`src/rtl/axis_chk_sat_counter.sv`:
```
// Saturating accumulator with synchronous clear; clear takes priority over increment.
module axis_chk_sat_counter #(
  parameter int unsigned WIDTH = 32
) (
  input  logic             clk,
  input  logic             rst_n,
  input  logic             clr,
  input  logic             inc,
  input  logic [WIDTH-1:0] amount,
  output logic [WIDTH-1:0] cnt
);

  logic [WIDTH-1:0] cnt_q, cnt_d;
  logic [WIDTH:0]   sum;

  always_comb begin
    sum   = {1'b0, cnt_q} + {1'b0, amount};
    cnt_d = cnt_q;
    if (clr) begin
      cnt_d = '0;
    end else if (inc) begin
      cnt_d = sum[WIDTH] ? '1 : sum[WIDTH-1:0];
    end
  end

  always_ff @(posedge clk or negedge rst_n) begin
    if (!rst_n) begin
      cnt_q <= '0;
    end else begin
      cnt_q <= cnt_d;
    end
  end

  assign cnt = cnt_q;

endmodule

```
`config.mk`:
```
export PLATFORM = ihp-sg13g2
export DESIGN_NAME = axis_chk_sat_counter
export DESIGN_NICKNAME = d
export VERILOG_FILES = /design/src/rtl/axis_chk_sat_counter.sv
export SDC_FILE = /design/constraint.sdc
export NUM_CORES = 1
export LEC_CHECK = 0
export BUFFER_PORTS_ARGS = -buffer_cell sg13g2_buf_2
export CORE_ASPECT_RATIO = 0.9
export CORE_UTILIZATION = 45
export CTS_BUF_LIST = sg13g2_buf_16
export DETAILED_ROUTE_END_ITERATION = 12
export PLACE_DENSITY = 0.72
export SLEW_MARGIN = 10
export SYNTH_ARGS = -nofsm -noshare
export SYNTH_HDL_FRONTEND = slang
export SYNTH_SLANG_ARGS = --single-unit
export TNS_END_PERCENT = 50
```
`constraint.sdc`:
```
create_clock -name clk -period 2.5 [get_ports clk]
set_input_delay 0.375 -clock clk [delete_from_list [all_inputs] [get_ports clk]]
set_output_delay 0.375 -clock clk [all_outputs]
set_load 0.02 [all_outputs]
```
==> results of run 1 <==
## per-stage QoR
stage | setup WS (ps) | power (mW) | area [um2] | hold WS, ps | util
2_1_floorplan | 474 | 1.27 | 5980 | 358 | -
3_3_place_gp | 209 | 1.40 | 6370 | 329 | 0.498
3_5_place_dp | 123 | 1.41 | 6370 | 332 | 0.498
4_1_cts | 301 | 2.13 | 6780 | 338 | 0.529
5_1_grt | 96.3 | 2.23 | 6780 | 365 | 0.529
6_report | 290 | 2.12 | 6780 | 336 | 0.529
## layout by cell type, fill, tap and decap left out, drive strengths merged
cell    count
xnor2      22
nor2b       2
o21ai      58
buf       110
inv        51
a22oi       7
nand3      17
a21oi      34
or2         8
nand4      11
nor3       19
dfrbpq     32
xor2       11
or3         2
and4        1
nor4        9
nor2       28
and3        1
nand2      32
nand2b      4
nand3b      2
or4         3
a21o        4
a221oi     43
and2       34
## per-layer routing
metal	GRT usage	wire, um
Metal3	0.129	6050
Metal5	0	9
Metal4	0.000978	639
Metal2	0.197	6830
## worst max-delay path by stage
stage	cells past startpoint	slack, ps	start	to
global placement	12	210	amount[18]	cnt[27]$_DFFE_PN0P_
finish	13	290	amount[17]	cnt[30]$_DFFE_PN0P_
floorplan	14	470	amount[17]	cnt[1]$_DFFE_PN0P_
detailed placement	13	120	amount[18]	cnt[30]$_DFFE_PN0P_
global route	12	100	cnt[18]$_DFFE_PN0P_	cnt[6]$_DFFE_PN0P_
CTS	13	300	amount[18]	cnt[30]$_DFFE_PN0P_
## power by group through the flow
stage / clock, mW / combinational (mW) / sequential (mW)
floorplan: 0 / 0.409 / 0.857
global placement: 0 / 0.556 / 0.840
detailed placement: 0 / 0.567 / 0.842
CTS: 0.719 / 0.572 / 0.839
global route: 0.742 / 0.635 / 0.849
finish: 0.713 / 0.573 / 0.839
## cells in the mapped netlist (all sizes together) (3+ instances only)
master / instances / area share
a21o: 4 / 0.0085
a21oi: 34 / 0.053
a221oi: 43 / 0.10
a22oi: 7 / 0.013
and2: 34 / 0.052
buf: 31 / 0.076
dfrbpq: 32 / 0.26
inv: 51 / 0.046
nand2: 32 / 0.039
nand2b: 4 / 0.0061
nand3: 17 / 0.026
nand4: 11 / 0.020
nor2: 28 / 0.034
nor3: 19 / 0.030
nor4: 9 / 0.024
o21ai: 58 / 0.088
or2: 8 / 0.012
or4: 3 / 0.0076
xnor2: 22 / 0.053
xor2: 11 / 0.027
## critical path, delay by kind of cell
family | cells | cell delay, ps
buf+inv | 2 | 300
compound gates | 4 | 620
xor+xnor | 1 | 120
simple gates | 6 | 820
## final cells by class
| cell class | count | area (um2) | area share |
|---|---|---|---|
| Inverter | 51 | 278 | 0.0410 |
| Clock buffer | 9 | 408 | 0.0602 |
| Multi-Input combinational cell | 352 | 3670 | 0.541 |
| Sequential cell | 32 | 1570 | 0.231 |
| Timing Repair Buffer | 101 | 855 | 0.126 |
## kinds of logic (layout without fill, tap and decap cells)
group / count (synthesis) / count (layout) / share of synthesized area
simple gates: 173 / 173 / 0.267
compound gates: 146 / 146 / 0.267
buf+inv: 83 / 161 / 0.124
xor+xnor: 33 / 33 / 0.0801
flops: 32 / 32 / 0.262
==> impl_metrics.ini, run 1 <==
[route]
drcViolationCount = 0
vias = 3612
via_per_inst = 6.63
ant_nets = 0
dr.pass1.iters = 4
wl_per_cell_um = 24.8
wl_mm = 13.5
drt_iter0_drc = 256

[run]
maxCapViolations = 0

[floorplanning]
rows = 28
core_area_um2 = 12800
die_w_um = 157
io_pins = 68
num_tap_cells = 0
die_area_um2 = 22600
dieHeight_um = 144
start_util = 0.467

[worst_setup_path]
path_class = input pin to flip-flop
rrSetupSlack_ps = 320
slowest_stage = nand4_1
crit_path_end_kind = flip-flop
worstRegToRegCells = 12
cp_max_fo = 8
r2r_end = cnt[30]$_DFFE_PN0P_
path_cells = buf_2 > xnor2_1 > nor4_2 > nand4_1 > a21oi_1 > nor4_2 > nand3_1 > and4_2 > o21ai_1 > nand2_2 > buf_1 > o21ai_1 > a221oi_1
cpPeakStageDelay_ps = 220
worstPathRequired_ps = 2510
arrival_ps = 2220
r2r-start = cnt[18]$_DFFE_PN0P_
startpoint_type = input pin

[clocking]
cts_buffers = 9
clkTransAtPathRegs_ps = 20
cts_setup_buffers = 0
cts_hold_buf = 0
worstSkewPairLatency_ps = 160
ctsResizeCount = 0
clk_path_buf_depth = 2
cts_tree = built
cts_max_level = 3
cts_root_buf = buf_16
cts_num_sinks = 32

[layout]
area_delta_synth_final_pct = 13.3
fill_cells = 776
largest_reg_flops = 32
drive_above_1_share = 0.160
num_antenna_cells = 0
stdcell_count = 545
nets = 583

[power_and_ir_drop]
p_int_mw = 1.53
p_sw_mw = 0.596
p_per_area_nw_per_um2 = 313
switching_share = 0.280
pwr-share-clk = 0.336
seq_power_share = 0.395
leakage_nw = 409
ir_drop_uv = 16400
power_frac_comb = 0.270

[global_routing]
antenna_found_initial = 0
grt_pass1_vias = 3438
grt_pass1_wl_mm = 21.4
groute.usage.overall = 0.0801
grt_start_max_net_pins = 9
grt_overflow = 0

[synthesis]
synth_flop_cell = dfrbpq_1
ys_ff_latch = 32
ys_types = 34
netlist_area_um2 = 5980
postSynthAreaPerCell_um2 = 12.8
seq_area_frac_synth = 0.262
synthCells = 467
synthesis.nets = 503
synth-warning-count = 1

[sta]
setup_viol = 0
slew_violations = 0
drv_fanout = 0
fin_tns_setup_ps = 0
rsz0062_at_grt = false
hold_viol = 0
period_needed_ps = 2210
max_slew_margin = 0.895
fin_crit_sh = 0.884
max_freq_mhz = 452
fin_skew_ps = 5.26
tightest_slew_ps = 264

[placement]
dpl.hpwl_mm = 10.7
place_congestion = 0.485
port_buffers = 67
dpl.cell_count = 536

[worst_hold_path]
hp-class = flip-flop to flip-flop
min-delay-start = cnt[31]$_DFFE_PN0P_
min_path_cells = 2
hold_path_end = cnt[31]$_DFFE_PN0P_

[status]
status = completed
No activity file was read; power rests on OpenSTA's default activity.
==> run 2: changes to the inputs <==
--- a/config.mk
+++ b/config.mk
@@ -6,7 +6,6 @@
 export NUM_CORES = 1
 export LEC_CHECK = 0
 export BUFFER_PORTS_ARGS = -buffer_cell sg13g2_buf_2
-export CORE_ASPECT_RATIO = 0.9
 export CORE_UTILIZATION = 45
 export CTS_BUF_LIST = sg13g2_buf_16
 export DETAILED_ROUTE_END_ITERATION = 12
==> run 2 against run 1 <==
Net effect: register-to-register slack worse by 30 ps; non-clock buffer count down 2; total power shrank 0.11%; critical path type unchanged; first-iteration DRC count increased by 4.3%; highest routed layer is now Metal4; combinational power hardly changed; critical endpoint is now cnt[1]$_DFFE_PN0P_.
==> impl_metrics.ini, run 2 (synthesis gave the netlist of run 1 again) <==
[clocking]
worstSkewPairLatency_ps = 160
cts_hold_buf = 0
cts_num_sinks = 32
ctsResizeCount = 0
cts_max_level = 3
cts_buffers = 9
clkTransAtPathRegs_ps = 20
cts_setup_buffers = 0
cts_tree = built
clk_path_buf_depth = 2
cts_root_buf = buf_16

[floorplanning]
core_area_um2 = 13000
num_tap_cells = 0
io_pins = 68
start_util = 0.460
die_area_um2 = 22600
rows = 30
die_w_um = 150
dieHeight_um = 150

[layout]
area_delta_synth_final_pct = 13.4
drive_above_1_share = 0.168
fin_util = 0.521
nets = 581
final_common_cell = buf_2
largest_reg_flops = 32
final_area_um2 = 6780
num_antenna_cells = 0
stdcell_count = 543
final_cell_mix = buf_2, o21ai_1, inv_1, a221oi_1, and2_1

[sta]
fin_skew_ps = 4.66
drv_fanout = 0
period_needed_ps = 2230
setup_viol = 0
rsz0062_at_grt = false
fin_crit_sh = 0.893
hold_viol = 0
tightest_slew_ps = 360
slew_violations = 0
max_slew_margin = 0.856
max_freq_mhz = 448
fin_tns_setup_ps = 0
fin_ws_ps = 267

[global_routing]
grt_pass1_wl_mm = 20.7
groute.usage.overall = 0.0789
grt_start_max_net_pins = 9
grt_overflow = 0
grt_pass1_vias = 3467
antenna_found_initial = 0

[worst_hold_path]
min_path_cells = 2
hold_path_end = cnt[31]$_DFFE_PN0P_
min-delay-start = cnt[31]$_DFFE_PN0P_
hp-class = flip-flop to flip-flop

[route]
wl_mm = 13.2
wl_metal2_mm = 6.80
wl_per_cell_um = 24.3
vias = 3561
wl_metal3_mm = 5.94
drt_iter0_drc = 267
ant_nets = 0
dr.pass1.iters = 4
route.metal4.wl_um = 452
via_per_inst = 6.56
drcViolationCount = 0

[power_and_ir_drop]
p_per_area_nw_per_um2 = 313
ir_drop_uv = 4650
leakage_nw = 424

[worst_setup_path]
rrSetupSlack_ps = 290
path_cells = buf_2 > xnor2_1 > nor3_1 > a221oi_1 > a21oi_1 > nor4_2 > nand3_1 > and4_2 > o21ai_1 > nand2_2 > buf_4 > buf_4 > o21ai_1 > a221oi_1
path_class = input pin to flip-flop
cp_max_fo = 8
path_delay_family = compound AO/OA/AOI/OAI gates
worstPathRequired_ps = 2530
r2r-start = cnt[11]$_DFFE_PN0P_
r2r_end = cnt[1]$_DFFE_PN0P_
slowest_stage = a221oi_1
arrival_ps = 2260
worstRegToRegCells = 13
crit_buf_inv = 3
startpoint_type = input pin
crit_path_end_kind = flip-flop
cpPeakStageDelay_ps = 240

[placement]
pre_cts_ws_ps = 34.6
dpl.hpwl_mm = 10.5
port_buffers = 67
dpl.cell_count = 533
dpl_cell_area_um2 = 6360
place_congestion = 0.506

[run]
maxCapViolations = 0

[status]
status = completed
==> run 2: changes by cell type in the layout (fill, tap and decap cells not counted) <==
cell   previous run  this run
buf_1            34        28
buf_2            67        69
buf_4             0         2
==> run 2: routing by layer <==
metal / global-route usage / up-vias / share of wire
Metal2: 0.193 / 1635 / 0.52
Metal5: 0 / - / 0
Metal3: 0.129 / 81 / 0.45
Metal1: - / 1845 / -
Metal4: 0.000614 / 0 / 0.034
==> run 2: power by group <==
| part | internal [mW] | switching (mW) |
|---|---|---|
| clock network | 0.521 | 0.188 |
| registers | 0.778 | 0.0602 |
| logic | 0.231 | 0.342 |
==> run 2: cell type report <==
class / instances / area (um2)
Fill cell: 786 / 6230
Multi-Input combinational cell: 352 / 3670
Sequential cell: 32 / 1570
Timing Repair Buffer: 99 / 858
Clock buffer: 9 / 408
Inverter: 51 / 278
==> run 2: worst max-delay path by stage <==
stage | start | end | slack, ps | depth (start not counted)
5_1_grt | amount[18] | cnt[14]$_DFFE_PN0P_ | 60 | 14
2_1_floorplan | amount[17] | cnt[1]$_DFFE_PN0P_ | 470 | 14
4_1_cts | amount[18] | cnt[3]$_DFFE_PN0P_ | 200 | 14
3_5_place_dp | amount[18] | cnt[3]$_DFFE_PN0P_ | 30 | 14
6_report | amount[10] | cnt[1]$_DFFE_PN0P_ | 270 | 14
3_3_place_gp | amount[18] | cnt[13]$_DFFE_PN0P_ | 200 | 13
==> run 2: tightest hold or removal path, delay by kind of cell, from the launching register on <==
kind                   cells  cell delay (ps)
DFF                        1              210
buffers and inverters      1               50
AOI/OAI and AO/OA          1               50
==> run 2: per-stage QoR <==
stage | power [mW] | hold WS (ps)
floorplan | 1.27 | 358
global placement | 1.39 | 330
detailed placement | 1.41 | 339
CTS | 2.13 | 345
global route | 2.22 | 364
finish | 2.12 | 345
==> run 3: changes to the inputs <==
--- a/config.mk
+++ b/config.mk
@@ -6,6 +6,7 @@
 export NUM_CORES = 1
 export LEC_CHECK = 0
 export BUFFER_PORTS_ARGS = -buffer_cell sg13g2_buf_2
+export CORE_ASPECT_RATIO = 0.9
 export CORE_UTILIZATION = 45
 export CTS_BUF_LIST = sg13g2_buf_16
 export DETAILED_ROUTE_END_ITERATION = 12
==> constraint.sdc (replaced) <==
create_clock -name clk -period 2.5 [get_ports clk]
set_input_delay 0.25 -clock clk [delete_from_list [all_inputs] [get_ports clk]]
set_output_delay 0.25 -clock clk [all_outputs]
set_load 0.02 [all_outputs]
==> run 3 against run 2 <==
Net effect: first-iteration DRC count decreased by 0.37%; worst hold slack worse by 100 ps; global-route usage grew 0.36 points; sequential share of layout area about the same; clock skew is 1.4 ps lower; critical path depth did not move; largest cell class unchanged; highest routed layer is now Metal5.
==> impl_metrics.ini, run 3 (synthesis gave the netlist of run 1 again) <==
[status]
status = completed

[worst_setup_path]
r2r-start = cnt[18]$_DFFE_PN0P_
path_class = flip-flop to flip-flop
startpoint_type = flip-flop
arrival_ps = 2320
r2r_end = cnt[21]$_DFFE_PN0P_
crit_path_end_kind = flip-flop
worstRegToRegCells = 14
rrSetupSlack_ps = 180
cp_max_fo = 7
crit_top_cell = o21ai_1
path_delay_family = simple AND/OR/NAND/NOR gates
crit_buf_inv = 3
path_cells = nor2_1 > nor4_1 > nand4_1 > buf_2 > a21oi_1 > nor4_2 > nand3_1 > and4_2 > o21ai_1 > nand2_2 > buf_4 > buf_1 > o21ai_1 > a221oi_1
cpPeakStageDelay_ps = 250
slowest_stage = nor4_1
worstPathRequired_ps = 2500

[route]
drcViolationCount = 0
wl_per_cell_um = 25.4
via_per_inst = 6.62
wl_mm = 13.9
route.metal4.wl_um = 524
dr.pass1.iters = 4
wl_metal3_mm = 6.25
vias = 3612
wl_metal2_mm = 7.08
ant_nets = 0
drt_iter0_drc = 266

[sta]
fin_ws_ps = 182
hold_viol = 0
fin_crit_sh = 0.927
drv_fanout = 0
fin_skew_ps = 3.26
fin_tns_setup_ps = 0
tightest_slew_ps = 391
max_freq_mhz = 431
slew_violations = 0
rsz0062_at_grt = false
period_needed_ps = 2320
max_slew_margin = 0.844
setup_viol = 0

[floorplanning]
rows = 28
die_w_um = 157
dieHeight_um = 144
num_tap_cells = 0
core_area_um2 = 12800
die_area_um2 = 22600
io_pins = 68
start_util = 0.467

[placement]
port_buffers = 67
dpl.hpwl_mm = 11.1
place_congestion = 0.480
pre_cts_ws_ps = 145

[clocking]
cts_buffers = 9
worstSkewPairLatency_ps = 160
clk_path_buf_depth = 2
cts_tree = built
clkTransAtPathRegs_ps = 20
cts_num_sinks = 32
cts_max_level = 3
cts_root_buf = buf_16

[layout]
multi_input_area_um2 = 3670
drive_above_1_share = 0.163
area_delta_synth_final_pct = 13.6
seqCellArea_um2 = 1570
fill_cells = 795
final_cell_mix = buf_2, o21ai_1, inv_1, a221oi_1, and2_1
final_common_cell = buf_2
num_antenna_cells = 0
fin_util = 0.531
nets = 584
largest_reg_flops = 32

[power_and_ir_drop]
ir_drop_uv = 6260
power_mw = 2.13
p_per_area_nw_per_um2 = 313
leakage_nw = 403

[global_routing]
grt_pass1_vias = 3513
groute.usage.overall = 0.0825
grt_overflow = 0
grt_busiest_layer = Metal2
grt_start_max_net_pins = 9
grtUsagemetal2 = 0.205
grt_use_metal4 = 0.00196
antenna_found_initial = 0
globalRoutemetal3Util = 0.130
grt_pass1_wl_mm = 22.1

[worst_hold_path]
min-delay-start = clr
min_path_cells = 2
hold_path_end = cnt[4]$_DFFE_PN0P_
hp-class = input pin to flip-flop

[run]
maxCapViolations = 0
[run 3: cell types whose count changed in the layout (fill, tap and decap cells not counted)]
cell	change
buf_1	+5
buf_2	-1
buf_4	-1
[run 3: layout make-up]
type	count	area share
Multi-Input combinational cell	352	0.540
Sequential cell	32	0.231
Clock buffer	9	0.0601
Inverter	51	0.0409
Timing Repair Buffer	102	0.128
[run 3: report_power, final]
group | switching, mW | internal [mW]
combinational | 0.351 | 0.231
sequential | 0.0605 | 0.778
clock | 0.187 | 0.521
[run 3: per-layer routing]
metal	up-vias	share of wire
Metal1	1853	-
Metal2	1662	0.51
Metal3	93	0.45
Metal4	4	0.038
Metal5	-	0.0027
[run 3: how the worst max path moves through the flow]
stage,start,end,slack (ps),cells past startpoint
4_1_cts,cnt[18]$_DFFE_PN0P_,cnt[23]$_DFFE_PN0P_,210,12
3_5_place_dp,amount[18],cnt[24]$_DFFE_PN0P_,140,13
3_3_place_gp,amount[18],cnt[1]$_DFFE_PN0P_,260,13
6_report,cnt[18]$_DFFE_PN0P_,cnt[21]$_DFFE_PN0P_,180,14
2_1_floorplan,cnt[17]$_DFFE_PN0P_,cnt[1]$_DFFE_PN0P_,590,14
5_1_grt,cnt[15]$_DFFE_PN0P_,cnt[20]$_DFFE_PN0P_,4,13
[run 3: stage by stage]
| stage | area (um2) | hold WS, ps | instances |
|---|---|---|---|
| 2_1_floorplan | 5980 | 347 | 467 |
| 3_3_place_gp | 6350 | 332 | 533 |
| 3_5_place_dp | 6350 | 337 | 533 |
| 4_1_cts | 6760 | 226 | 542 |
| 5_1_grt | 6790 | 237 | 546 |
| 6_report | 6790 | 244 | 546 |
[run 3: timing repair]
item / in CTS / in global routing
setup endpoints to repair: 0 / 12
hold buffers: 0 / 0
resized for setup: 0 / 0
setup buffers: 0 / 4
